`src/rtl/vehicle_pkg.sv`:
```
// Shared vehicle constants: gear codes, refusal reasons and selector states.
package vehicle_pkg;

  localparam int unsigned GEAR_W  = 4;
  localparam int unsigned DENY_W  = 2;
  localparam int unsigned TIMER_W = 24;

  // Gear codes shared with the dynamics block
  localparam logic [GEAR_W-1:0] P_CODE = GEAR_W'(3);
  localparam logic [GEAR_W-1:0] R_CODE = GEAR_W'(6);
  localparam logic [GEAR_W-1:0] N_CODE = GEAR_W'(9);
  localparam logic [GEAR_W-1:0] D_CODE = GEAR_W'(12);

  typedef enum logic [DENY_W-1:0] {
    DENY_NONE     = 2'd0,
    DENY_NO_BRAKE = 2'd1,
    DENY_MOVING   = 2'd2,
    DENY_BAD_KEY  = 2'd3
  } deny_e;

  typedef enum logic {
    IDLE     = 1'b0,
    SHIFTING = 1'b1
  } state_e;

endpackage

```
`src/rtl/gear_selector_if.sv`:
```
// Keypad request / gear status bundle between the keypad side and the selector.
interface gear_selector_if;

  logic       key_valid;
  logic [3:0] key_code;
  logic       is_brake_normal;
  logic       is_brake_hard;
  logic [7:0] speed;
  logic [3:0] current_gear;
  logic       shifting;
  logic       gear_changed;
  logic       shift_denied;
  logic [1:0] deny_code;

  // Driver side: keypad, pedals and speed source
  modport master (
    output key_valid, key_code, is_brake_normal, is_brake_hard, speed,
    input  current_gear, shifting, gear_changed, shift_denied, deny_code
  );

  // Selector side
  modport slave (
    input  key_valid, key_code, is_brake_normal, is_brake_hard, speed,
    output current_gear, shifting, gear_changed, shift_denied, deny_code
  );

endinterface

```
`src/rtl/gear_selector.sv`:
```
// Gear selector: turns keypad requests into a registered gear code, applying
// brake/standstill interlocks and a fixed-length shift window.
module gear_selector
  import vehicle_pkg::*;
#(
  parameter int unsigned       SHIFT_CYCLES = 5000000,
  parameter logic [GEAR_W-1:0] GEAR_P       = P_CODE,
  parameter logic [GEAR_W-1:0] GEAR_R       = R_CODE,
  parameter logic [GEAR_W-1:0] GEAR_N       = N_CODE,
  parameter logic [GEAR_W-1:0] GEAR_D       = D_CODE
) (
  input  logic           clk,
  input  logic           rst,
  gear_selector_if.slave bus
);

  state_e             state;
  logic [TIMER_W-1:0] timer;
  logic [GEAR_W-1:0]  target;
  logic               key_prev;

  logic key_edge_c;
  logic valid_key_c;
  logic same_gear_c;
  logic brake_missing_c;
  logic moving_block_c;

  // Request decode: one request per key press, plus the interlock conditions
  always_comb begin
    key_edge_c      = bus.key_valid & ~key_prev;
    valid_key_c     = (bus.key_code == GEAR_P) || (bus.key_code == GEAR_R) ||
                      (bus.key_code == GEAR_N) || (bus.key_code == GEAR_D);
    same_gear_c     = (bus.key_code == bus.current_gear);
    brake_missing_c = (bus.current_gear == GEAR_P) &&
                      !bus.is_brake_normal && !bus.is_brake_hard;
    moving_block_c  = ((bus.key_code == GEAR_P) || (bus.key_code == GEAR_R) ||
                       ((bus.current_gear == GEAR_R) && (bus.key_code == GEAR_D))) &&
                      (bus.speed != 8'd0);
  end

  // Selector FSM with registered gear, shift flag and one-cycle status pulses
  always_ff @(posedge clk or posedge rst) begin
    if (rst) begin
      state            <= IDLE;
      timer            <= '0;
      target           <= GEAR_P;
      key_prev         <= 1'b0;
      bus.current_gear <= GEAR_P;
      bus.shifting     <= 1'b0;
      bus.gear_changed <= 1'b0;
      bus.shift_denied <= 1'b0;
      bus.deny_code    <= DENY_NONE;
    end else begin
      key_prev         <= bus.key_valid;
      bus.gear_changed <= 1'b0;
      bus.shift_denied <= 1'b0;
      case (state)
        IDLE: begin
          if (key_edge_c) begin
            if (!valid_key_c) begin
              bus.shift_denied <= 1'b1;
              bus.deny_code    <= DENY_BAD_KEY;
            end else if (same_gear_c) begin
              // Re-selecting the current gear is a no-op
            end else if (brake_missing_c) begin
              bus.shift_denied <= 1'b1;
              bus.deny_code    <= DENY_NO_BRAKE;
            end else if (moving_block_c) begin
              bus.shift_denied <= 1'b1;
              bus.deny_code    <= DENY_MOVING;
            end else begin
              target       <= bus.key_code;
              timer        <= TIMER_W'(SHIFT_CYCLES - 1);
              bus.shifting <= 1'b1;
              state        <= SHIFTING;
            end
          end
        end
        SHIFTING: begin
          // Old gear stays on the bus until the window expires; new presses are dropped
          if (timer == '0) begin
            bus.current_gear <= target;
            bus.gear_changed <= 1'b1;
            bus.shifting     <= 1'b0;
            state            <= IDLE;
          end else begin
            timer <= timer - TIMER_W'(1);
          end
        end
        default: state <= IDLE;
      endcase
    end
  end

endmodule
```
`src/flat_wrapper.sv`:
```
// flat-port wrapper written by rule: the top's interface ports become plain ports
module gear_selector_flat import vehicle_pkg::*;
#(
  parameter int unsigned       SHIFT_CYCLES = 5000000,
  parameter logic [GEAR_W-1:0] GEAR_P       = P_CODE,
  parameter logic [GEAR_W-1:0] GEAR_R       = R_CODE,
  parameter logic [GEAR_W-1:0] GEAR_N       = N_CODE,
  parameter logic [GEAR_W-1:0] GEAR_D       = D_CODE
)
  (clk, rst, bus_key_valid, bus_key_code, bus_is_brake_normal, bus_is_brake_hard, bus_speed, bus_current_gear, bus_shifting, bus_gear_changed, bus_shift_denied, bus_deny_code);
  gear_selector_if bus_i ();
  input  logic clk;
  input  logic rst;
  input wire logic [$bits(bus_i.key_valid)-1:0] bus_key_valid;
  input wire logic [$bits(bus_i.key_code)-1:0] bus_key_code;
  input wire logic [$bits(bus_i.is_brake_normal)-1:0] bus_is_brake_normal;
  input wire logic [$bits(bus_i.is_brake_hard)-1:0] bus_is_brake_hard;
  input wire logic [$bits(bus_i.speed)-1:0] bus_speed;
  output wire logic [$bits(bus_i.current_gear)-1:0] bus_current_gear;
  output wire logic [$bits(bus_i.shifting)-1:0] bus_shifting;
  output wire logic [$bits(bus_i.gear_changed)-1:0] bus_gear_changed;
  output wire logic [$bits(bus_i.shift_denied)-1:0] bus_shift_denied;
  output wire logic [$bits(bus_i.deny_code)-1:0] bus_deny_code;
  assign bus_i.key_valid = bus_key_valid;
  assign bus_i.key_code = bus_key_code;
  assign bus_i.is_brake_normal = bus_is_brake_normal;
  assign bus_i.is_brake_hard = bus_is_brake_hard;
  assign bus_i.speed = bus_speed;
  assign bus_current_gear = bus_i.current_gear;
  assign bus_shifting = bus_i.shifting;
  assign bus_gear_changed = bus_i.gear_changed;
  assign bus_shift_denied = bus_i.shift_denied;
  assign bus_deny_code = bus_i.deny_code;
  gear_selector #(.SHIFT_CYCLES(SHIFT_CYCLES), .GEAR_P(GEAR_P), .GEAR_R(GEAR_R), .GEAR_N(GEAR_N), .GEAR_D(GEAR_D)) u_core (.clk(clk), .rst(rst), .bus(bus_i));
endmodule
```
`config.mk`:
```
export PLATFORM = ihp-sg13g2
export DESIGN_NAME = gear_selector_flat
export DESIGN_NICKNAME = d
export VERILOG_FILES = /design/src/rtl/vehicle_pkg.sv /design/src/rtl/gear_selector_if.sv /design/src/rtl/gear_selector.sv /design/src/flat_wrapper.sv
export SDC_FILE = /design/constraint.sdc
export NUM_CORES = 1
export LEC_CHECK = 0
export ABC_AREA = 0
export BUFFER_PORTS_ARGS = -buffer_cell sg13g2_buf_4
export CAP_MARGIN = 0
export CORE_MARGIN = 25
export CORE_UTILIZATION = 35
export DETAILED_ROUTE_END_ITERATION = 8
export PLACE_DENSITY = 0.61
export SLEW_MARGIN = 20
export SYNTH_ARGS = -nofsm -noshare
export SYNTH_HDL_FRONTEND = slang
export SYNTH_SLANG_ARGS = --single-unit
export TNS_END_PERCENT = 30
```
`constraint.sdc`:
```
create_clock -name clk -period 2.26 [get_ports clk]
set_clock_uncertainty 0.1 [all_clocks]
set_input_delay 0.226 -clock clk [delete_from_list [all_inputs] [get_ports clk]]
set_output_delay 0.226 -clock clk [all_outputs]
set_load 0.005 [all_outputs]
```
* Yosys cells after proc, flatten, opt, wreduce, memory -nomap -nowiden *
Cells that the tools add are included.

word-level totals
  flip-flop bits (word level) = 39
  latch bits = 0
  RAM bits = 0
  ROM bits = 0
  input port bits = 17
  output and inout bits = 9
  logic and storage cells = 82
  memories kept = 0

cells by class
  add/sub/neg operators = 1
  multiply operators = 0
  divide/modulo/power cells = 0
  order comparisons = 0
  equal/unequal tests = 16
  shifts and indexed selects = 0
  multiplexer cells = 33
  bitwise gates (word level) = 6
  reduce and logical (&&, ||, !) cells = 17

operator list
  operator                                                                 count
  24-bit two-way mux                                                       6
  24-bit one-hot mux with 2 select lines                                   1
  24-bit logical NOT                                                       1
  24-bit by 1-bit subtractor with 24-bit output, second input constant     1
  1-bit two-way mux                                                        20
  6-bit AND reduction                                                      3
  2-bit inequality test, second input constant                             6
  4-bit by 2-bit equality test with 1-bit output, second input constant    2
  4-bit by 3-bit equality test with 1-bit output, second input constant    2
  4-bit equality test, second input constant                               2
  2-bit two-way mux                                                        4
  8-bit nonzero test                                                       1
  1-bit NOT                                                                5
  4-bit equality test                                                      1
  1-bit logical AND                                                        4
  1-bit logical OR                                                         4
  2-bit by 1-bit inequality test with 1-bit output, second input constant  2
  1-bit one-hot mux with 2 select lines                                    2
  4-bit AND reduction                                                      1
  3-bit inequality test, second input constant                             1
  1-bit logical NOT                                                        2
  2-bit AND reduction                                                      1
  1-bit bitwise AND                                                        1

* Longest topological paths before layout *
Gate-level depths: netlist (run 1).

  depth after elaboration = 10
  depth in mapped cells = 7
  mapped depth without buffers = 6

* Worst setup path after synthesis (run 1) *
No wires, ideal clock.

  kind = reg2reg
  from = register u_core.timer[0]
  to = register, netlist name u_core.bus.current_gear[2]
  setup time = 122 ps
  data arrival time = 1129 ps
  data required time = 2038 ps
  slack = 909 ps
  stages on the path, launching flop included = 6
  path buffers = 1
  period minus slack after synthesis = 1351 ps
  cells stage by stage = dfrbpq_1 > nor4_2 > nand3_1 > nor4_2 > buf_8 > mux2_1

on the way
  longest elaborated chain between the ends = 2

ends and longest elaborated chain
  element                        line                 source
  start: declaration             gear_selector.sv:18  logic [TIMER_W-1:0] timer;
  start signal: assignment       gear_selector.sv:73  timer <= TIMER_W'(SHIFT_CYCLES - 1);
  start signal: assignment       gear_selector.sv:87  timer <= timer - TIMER_W'(1);
  24-bit logical NOT             gear_selector.sv:81  if (timer == '0) begin
  2-bit AND reduction (no line)  n/a

No other way between the ends.
A chain may end at the register's enable or synchronous reset.

* Worst setup path after layout (run 1) *
  from = input bus_key_valid
  to = register u_core.timer[15]

on the way
  longest elaborated chain between the ends = 3

ends and longest elaborated chain
  element                                                     line                 source
  start: declaration                                          flat_wrapper.sv:14   input wire logic [$bits(bus_i.key_valid)-1:0] bus_key_valid;
  1-bit bitwise AND                                           gear_selector.sv:30  key_edge_c = bus.key_valid & ~key_prev;
  2-bit by 1-bit inequality test with 1-bit output (no line)  n/a
  6-bit AND reduction (no line)                               n/a

No other way between the ends.

==> impl_metrics.yaml, run 1 <==
floorplanning:
  core_area_um2: 10500
  initial_core_util_pct: 35.9
  die_area_um2: 23700
  fp.dieH_um: 154
  fp.dieW_um: 154
  pin_count: 26
  nWellTaps: 0
  rows: 27
cts:
  cts_buffers: 9
  cts_num_sinks: 39
  cts_resized: 0
  insertion_delay_ns: 0.23
  clkTransAtPathRegs_ns: 0.04
  htree_levels: 3
  cts_buffer_depth: 2
  ctsRootBufferMaster: "buf_4"
  cts_tree: "built"
finish:
  fin_nets: 281
  drive_gt1_share_pct: 16.3
  diodes: 0
  syn_to_final_growth_pct: 14.1
global_route:
  grt_overflow_total: 0
  antenna_found_initial: 0
  grt_max_degree: 9
  grt_pass1_wl_um: 11200
  grt_use_total_pct: 4.20
  grt_pass1_vias: 1795
hold_path:
  hold_end: "u_core.target[0]"
  hp-class: "in2reg"
  worstHoldPathCells: 2
  worstHoldStart: "bus_key_code[2]"
route:
  dr.pass1.iters: 4
  wire_per_inst_um: 26.2
  vias: 1743
  ant_nets: 0
  vias_per_cell: 6.63
  drt_iter0_drc: 80
  wirelength_um: 6880
  drcViolationCount: 0
timing:
  grt_setup_unrepaired: "false"
  slew_headroom_pct: 80.0
  drv_fanout: 0
  worstMarginPinSlew_ns: 0.502
  setup_tns_ns: 0
  post-route-period-util_pct: 82.2
  fin_hold_ws_ns: 0.122
  final-setup-viol-count: 0
  min_period_ns: 1.86
  finalHoldViolCount: 0
  final_max_slew_viol_count: 0
  fmax_mhz: 538
flow_run:
  maxCapViolations: 0
yosys:
  synth-seq-cells: 39
  synth_seq_area_share_pct: 50.6
  synth_comb_area_leader: "simple AND/OR/NAND/NOR gates"
  synth_mux_area_share_pct: 2.88
  synth_compound_area_share_pct: 11.0
  synth_area_per_cell_um2: 17.0
  synth_xor_area_share_pct: 3.07
  synthDistinctLibCells: 32
  yosys.area_share.simple_pct: 28.8
  synth_fp_nets: 239
  synth-warning-count: 1
  netlist_area_um2: 3780
  synth_cells: 222
placed_design:
  place.gp.congestion: 0.460
  hpwl_um: 5220
  place.port_buffers: 25
setup_path:
  criticalPathCategory: "in2reg"
  reg2reg_depth: 6
  r2r-start: "u_core.timer[0]"
  arrival_ns: 1.86
  rr_endpoint: "u_core.bus.current_gear[1]"
  cp_max_fo: 8
  required_ns: 2.26
  worstSetupEndpointType: "flop"
  regToRegSetupSlack_ns: 0.61
  cp-start-kind: "input port"
power:
  p_seq_share_pct: 71.6
  power.share.combinational_pct: 3.6
  p_sw_mw: 0.180
  p_int_mw: 1.05
  p_clk_share_pct: 24.8
  p_per_area_nw_per_um2: 285
  switching_share_pct: 14.6
  ir_drop_mv: 2.22
  leakage_nw: 407
outcome:
  status: "finished, final reports clean"
## what timing repair did
item,CTS,global route
hold buffers,1,0
setup buffers,0,0
hold endpoints to repair,1,0
## area by class of cell
type / instances / area (um2)
Sequential cell: 39 / 1910
Timing Repair Buffer: 40 / 481
Clock inverter: 1 / 5.44
Multi-Input combinational cell: 164 / 1730
Fill cell: 664 / 6220
Clock buffer: 9 / 131
Inverter: 10 / 56.2
## Yosys cell counts
cell type / instances / share of area [%]
nand2_1: 19 / 3.7
a21o_1: 4 / 1.3
nand3b_1: 3 / 1.0
nor2_1: 13 / 2.5
nand3_1: 10 / 2.4
buf_8: 1 / 0.62
nor4_1: 8 / 2.3
mux2_1: 6 / 2.9
a22oi_1: 2 / 0.57
nor4_2: 4 / 2.3
buf_1: 7 / 1.3
o21ai_1: 27 / 6.5
and2_1: 8 / 1.9
or4_2: 1 / 0.43
a21oi_1: 6 / 1.4
nand4_1: 12 / 3.5
xnor2_1: 3 / 1.2
inv_1: 9 / 1.3
nor2b_1: 2 / 0.48
a221oi_1: 3 / 1.2
or3_2: 3 / 1.2
and4_1: 1 / 0.38
dfrbpq_1: 39 / 51
buf_2: 1 / 0.24
or3_1: 1 / 0.34
nor3_1: 4 / 0.96
and3_1: 2 / 0.67
or2_1: 3 / 0.72
nand2b_1: 9 / 2.2
xor2_1: 5 / 1.9
inv_2: 1 / 0.19
or4_1: 5 / 1.9
## layer usage
| metal | wire length [um] | global-route usage (%) |
|---|---|---|
| Metal2 | 3790 | 11.1 |
| Metal3 | 2840 | 6.25 |
| Metal4 | 244 | 0.0384 |
| Metal5 | 0 | 0 |
## power groups by stage
stage	combinational (mW)	clock [mW]	sequential, mW
floorplan	0.0187	0	0.889
global placement	0.0428	0	0.888
detailed placement	0.0431	0	0.888
CTS	0.0444	0.315	0.878
global route	0.0485	0.339	0.877
finish	0.0443	0.305	0.878
## sequential cells by signal, indices dropped and copies added, names as in the netlist
register                 cells
u_core.bus.current_gear      4
u_core.bus.shift_denied      1
u_core.bus.shifting          1
u_core.timer                24
u_core.bus.deny_code         2
u_core.bus.gear_changed      1
u_core.target                4
u_core.state                 1
u_core.key_prev              1
## cells in the final DEF (no fill, tap or decap), types with 4 or more instances in the layout
cell      count
dfrbpq_1     39
buf_4        34
o21ai_1      27
nand2_1      19
buf_1        14
nor2_1       13
nand4_1      12
inv_1        10
nand3_1      10
nand2b_1      9
and2_1        8
nor4_1        8
a21oi_1       6
mux2_1        6
xor2_1        5
or4_1         5
a21o_1        4
nor3_1        4
nor4_2        4
## logic make-up (layout without fill, tap and decap cells)
group           Yosys count  count (layout)
compound gates           42              42
xor+xnor                  8               8
buf+inv                  19              60
flops                    39              39
mux                       6               6
simple gates            108             108
## critical path, cell delays in order
cell and delay (ns):
dlygate4sd3_1 0.35, buf_4 0.09, nor2b_1 0.12, and2_1 0.17, nand2_1 0.10, nor4_1 0.41
buf_1 0.29, o21ai_1 0.10
## worst max-delay path by stage
| stage | startpoint | to |
|---|---|---|
| 2_1_floorplan | u_core.timer[0] | u_core.bus.current_gear[2] |
| 6_report | bus_key_valid | u_core.timer[15] |
| 3_5_place_dp | bus_key_code[2] | u_core.timer[18] |
| 5_1_grt | bus_key_valid | u_core.timer[15] |
| 4_1_cts | bus_key_valid | u_core.timer[15] |
| 3_3_place_gp | bus_key_code[2] | u_core.timer[23] |
## metrics by stage
stage	std cells	power, mW	setup WS, ns	utilization [%]	instance area [um2]
global route	263	1.26	0.292	40.9	4310
global placement	252	0.931	0.418	39.5	4160
detailed placement	252	0.931	0.430	39.5	4160
floorplan	222	0.907	0.909	-	3780
CTS	263	1.24	0.386	40.9	4310
finish	263	1.23	0.402	40.9	4310
Power figures use the tool's default switching activity.
==> run 2, diff against run 1 <==
- PLACE_DENSITY: 0.61 -> 0.63
- clock period: 2.26 -> 1.65 ns (I/O delays scaled with it)
==> impl_metrics.yaml, run 2 (synthesized netlist as in run 1, its figures left out) <==
power:
  p_int_mw: 1.44
  p_clk_share_pct: 24.3
  p_per_area_nw_per_um2: 382
  ir_drop_mv: 4.20
  power.share.combinational_pct: 3.7
  leakage_nw: 405
  switching_share_pct: 14.1
  p_sw_mw: 0.236
  p_seq_share_pct: 72.0
finish:
  final_cell_count_no_fill: 269
  postLayoutCoreUtil_pct: 41.5
  final_common_cell: "dfrbpq_1"
  seqCellArea_um2: 1910
  largest_reg_flops: 24
  top_regs: "u_core.timer: 24 flops, u_core.bus.current_gear: 4 flops, u_core.target: 4 flops"
  fin_nets: 287
  drive_gt1_share_pct: 18.2
  diodes: 0
  multi_input_area_um2: 1730
  regMostFlops: "u_core.timer"
  final_cell_mix: "39 x dfrbpq_1, 35 x buf_4, 27 x o21ai_1"
  syn_to_final_growth_pct: 15.7
  fillers: 659
placed_design:
  place.gp.congestion: 0.460
  hpwl_um: 5250
  place.port_buffers: 25
  place_inst: 258
timing:
  slew_headroom_pct: 87.8
  worstMarginPinSlew_ns: 0.307
  drv_fanout: 0
  min_period_ns: 1.50
  fmax_mhz: 666
  grt_setup_unrepaired: "false"
  setup_tns_ns: 0
  final-setup-viol-count: 0
  finalHoldViolCount: 0
  final_max_slew_viol_count: 0
  post-route-period-util_pct: 91.0
floorplanning:
  fp.dieW_um: 154
  rows: 27
  core_area_um2: 10500
  nWellTaps: 0
  initial_core_util_pct: 35.9
  pin_count: 26
  fp.dieH_um: 154
  die_area_um2: 23700
setup_path:
  required_ns: 1.65
  criticalPathCategory: "in2reg"
  worstSetupEndpointType: "flop"
  cp_max_fo: 7
  cp-start-kind: "input port"
  arrival_ns: 1.51
route:
  wire_per_inst_um: 25.4
  ant_nets: 0
  drt_iter0_drc: 65
  vias_per_cell: 6.59
  wirelength_um: 6840
  drcViolationCount: 0
  vias: 1773
  dr.pass1.iters: 4
cts:
  cts_num_sinks: 39
  cts_tree: "built"
  cts_buffer_depth: 2
  cts_buffers: 9
  clkTransAtPathRegs_ns: 0.04
  ctsRootBufferMaster: "buf_4"
  insertion_delay_ns: 0.22
  cts_setup_buffers: 0
  htree_levels: 3
outcome:
  status: "finished, final reports clean"
global_route:
  antenna_found_initial: 0
  grt_max_degree: 9
  grt_overflow_total: 0
  grt_pass1_wl_um: 11200
  grt_use_total_pct: 4.16
  grt_pass1_vias: 1806
flow_run:
  maxCapViolations: 0
hold_path:
  hp-class: "in2reg"
## run 2: path summary, 6_finish.rpt
kind | startpoint | end | slack [ns] | cells past startpoint
setup / recovery | bus_key_valid | u_core.timer[20] | 0.15 | 9
hold / removal | bus_key_code[2] | u_core.target[0] | 0.06 | 2
setup reg to reg | u_core.timer[6] | u_core.timer[22] | 0.19 | 6
hold reg to reg | u_core.target[0] | u_core.bus.current_gear[0] | 0.19 | 2
max in group asynchronous | rst | u_core.timer[0] | 0.83 | 4
min in group asynchronous | rst | u_core.timer[8] | 0.19 | 2
## run 2: metrics by stage
step / total power [mW] / area, um2 / hold WS, ns / worst slack (ns)
final: 1.67 / 4370 / 0.0623 / 0.149
after detailed placement: 1.28 / 4220 / 0.164 / 0.131
after CTS: 1.68 / 4370 / 0.0570 / 0.101
after floorplan: 1.24 / 3780 / 0.0972 / 0.299
after global routing: 1.73 / 4370 / 0.0520 / 0.0293
after global placement: 1.28 / 4220 / 0.163 / 0.182
## run 2: worst max-delay path: stages
cell	delay (ns)
dlygate4sd3_1	0.35
buf_4	0.09
nor2b_1	0.12
and2_1	0.18
nand2_1	0.11
nor4_1	0.12
buf_2	0.16
buf_2	0.15
o21ai_1	0.09
## run 2: timing repair
action                                 CTS  global route
resized for setup                        0             1
endpoints found under the hold margin    1             0
setup endpoints to repair                0             3
hold buffers                             1             0
## run 2: per-layer routing
layer / up-vias / track usage, % / routed length [um]
Metal5: - / 0 / 0
Metal4: 0 / 0 / 95
Metal3: 30 / 6.02 / 2820
Metal2: 815 / 11.2 / 3930
Metal1: 928 / - / -
## run 2: cell type report
class                   count  share of cell area, %
inverters                  10                   1.29
flip-flops and latches     39                   43.7
repair buffers             46                   12.4
clock inverters             1                  0.125
clock buffers               9                   2.99
multi-input cells         164                   39.5
## run 2: power by group through the flow
stage	clock (mW)	combinational (mW)	sequential (mW)
floorplan	0	0.0256	1.22
global placement	0	0.0596	1.22
detailed placement	0	0.0609	1.22
CTS	0.419	0.0625	1.20
global route	0.463	0.0692	1.20
finish	0.406	0.0617	1.20
==> run 3, diff against run 2 <==
- CTS_BUF_LIST: default -> sg13g2_buf_16
- SETUP_SLACK_MARGIN: default -> 0.4
==> impl_metrics.yaml, run 3 (synthesized netlist as in run 1, its figures left out) <==
finish:
  fin_nets: 316
  regMostFlops: "u_core.timer"
  largest_reg_flops: 24
  diodes: 0
  final_common_cell: "buf_1"
  final_cell_mix: "29 x buf_1, 27 x o21ai_1, 26 x buf_4, 26 x dfrbpq_1, 16 x inv_1"
  syn_to_final_growth_pct: 34.8
  drive_gt1_share_pct: 29.6
  top_regs: "u_core.timer: 24 flops, u_core.bus.current_gear: 4 flops, u_core.target: 4 flops"
setup_path:
  reg2reg_depth: 7
  arrival_ns: 1.29
  crit_start: "u_core.timer[17]"
  cp_max_fo: 4
  criticalPathCategory: "reg2reg"
  rr_endpoint: "u_core.bus.current_gear[3]"
  required_ns: 1.59
  r2r-start: "u_core.timer[17]"
  worstSetupEndpointType: "flop"
  cp-start-kind: "flop"
  regToRegSetupSlack_ns: 0.30
floorplanning:
  core_area_um2: 10500
  fp.dieH_um: 154
  pin_count: 26
  fp.dieW_um: 154
  nWellTaps: 0
  die_area_um2: 23700
  rows: 27
  initial_core_util_pct: 35.9
cts:
  ctsRootBufferMaster: "buf_16"
  cts_buffer_depth: 2
  cts_buffers: 9
  cts_num_sinks: 39
  insertion_delay_ns: 0.16
  clkTransAtPathRegs_ns: 0.02
  htree_levels: 3
  cts_tree: "built"
route:
  wirelength_um: 7770
  ant_nets: 0
  wl_metal2_um: 4630
  drt_iter0_drc: 148
  vias: 1902
  drcViolationCount: 0
  dr_wl_metal4_um: 129
  dr.pass1.iters: 5
  wire_per_inst_um: 25.6
  vias_per_cell: 6.26
  wl_metal3_um: 3020
power:
  p_clk_share_pct: 46.9
  switching_share_pct: 14.9
  p_sw_mw: 0.358
  p_per_area_nw_per_um2: 472
  power.share.combinational_pct: 2.7
  design_power_total_mw: 2.41
  ir_drop_mv: 14.8
  leakage_nw: 377
  p_seq_share_pct: 50.4
  p_int_mw: 2.05
hold_path:
  worstHoldStart: "bus_key_code[2]"
  hp-class: "in2reg"
  hold_end: "u_core.target[2]"
  worstHoldPathCells: 2
timing:
  drv_fanout: 0
  finalHoldViolCount: 0
  setup_ws_ns: 0.298
  worstMarginPinSlew_ns: 0.227
  min_period_ns: 1.35
  setup_tns_ns: 0
  final-setup-viol-count: 0
  post-route-period-util_pct: 81.9
  fin_hold_ws_ns: 0.124
  final_max_slew_viol_count: 0
  grt_setup_unrepaired: "true"
  slew_headroom_pct: 90.9
  fmax_mhz: 740
placed_design:
  hpwl_um: 5510
  place.gp.congestion: 0.460
  place.port_buffers: 25
  post-place-ws_ns: 0.180
global_route:
  grt_overflow_total: 0
  grt_use_total_pct: 4.50
  grt_max_degree: 9
  grt_pass1_wl_um: 12000
  grt_pass1_vias: 1919
  antenna_found_initial: 0
outcome:
  status: "finished, final reports clean"
flow_run:
  maxCapViolations: 0
==> run 3: cell types whose count changed in the layout (fill, tap and decap cells not counted), sizes merged <==
cell,change
buf,+29
inv,+6
==> run 3: worst max-delay path by stage <==
stage / cells after the start / end
2_1_floorplan: 5 / u_core.bus.current_gear[2]
3_3_place_gp: 8 / u_core.timer[9]
3_5_place_dp: 7 / u_core.bus.current_gear[0]
4_1_cts: 7 / u_core.timer[20]
5_1_grt: 7 / u_core.bus.current_gear[3]
6_report: 7 / u_core.bus.current_gear[3]
==> run 3: cell type report <==
class | count | area [um2]
inverters | 10 | 56.2
flip-flops and latches | 39 | 1930
clock buffers | 9 | 408
repair buffers | 75 | 835
multi-input cells | 164 | 1820
fillers | 608 | 5440
clock inverters | 7 | 38.1
==> run 3: repair_timing <==
| action | 4_1_cts | 5_1_grt |
|---|---|---|
| gates resized for setup | 25 | 20 |
| hold endpoints to repair | 1 | 0 |
| pin swaps | 12 | 12 |
| hold buffers | 1 | 0 |
| endpoints found under the setup margin | 33 | 34 |
| setup buffers | 16 | 9 |
==> run 3: layer usage <==
metal	track usage, %	up-vias	part of all wire [%]
Metal3	6.31	28	39
Metal1	-	999	-
Metal4	0	0	1.7
Metal2	12.4	875	60
Metal5	0	-	0
==> run 3: power by group through the flow <==
stage | Combinational, mW | Sequential [mW] | Clock [mW]
finish | 0.0656 | 1.21 | 1.13
global route | 0.0714 | 1.21 | 1.18
CTS | 0.0639 | 1.21 | 1.15
detailed placement | 0.0607 | 1.22 | 0
global placement | 0.0598 | 1.22 | 0
floorplan | 0.0256 | 1.22 | 0
==> run 3: through the flow <==
step | std cells | utilization, % | cell area, um2
after floorplan | 222 | - | 3780
after global placement | 262 | 40.3 | 4240
after detailed placement | 262 | 40.3 | 4240
after CTS | 295 | 46.9 | 4940
after global routing | 304 | 48.4 | 5090
final | 304 | 48.4 | 5090
==> run 3: critical path: stages (launching register included) <==
cell      delay, ns
dfrbpq_2       0.18
or4_1          0.23
buf_2          0.10
nor4_2         0.12
buf_2          0.12
nand4_1        0.12
buf_2          0.13
mux2_1         0.13
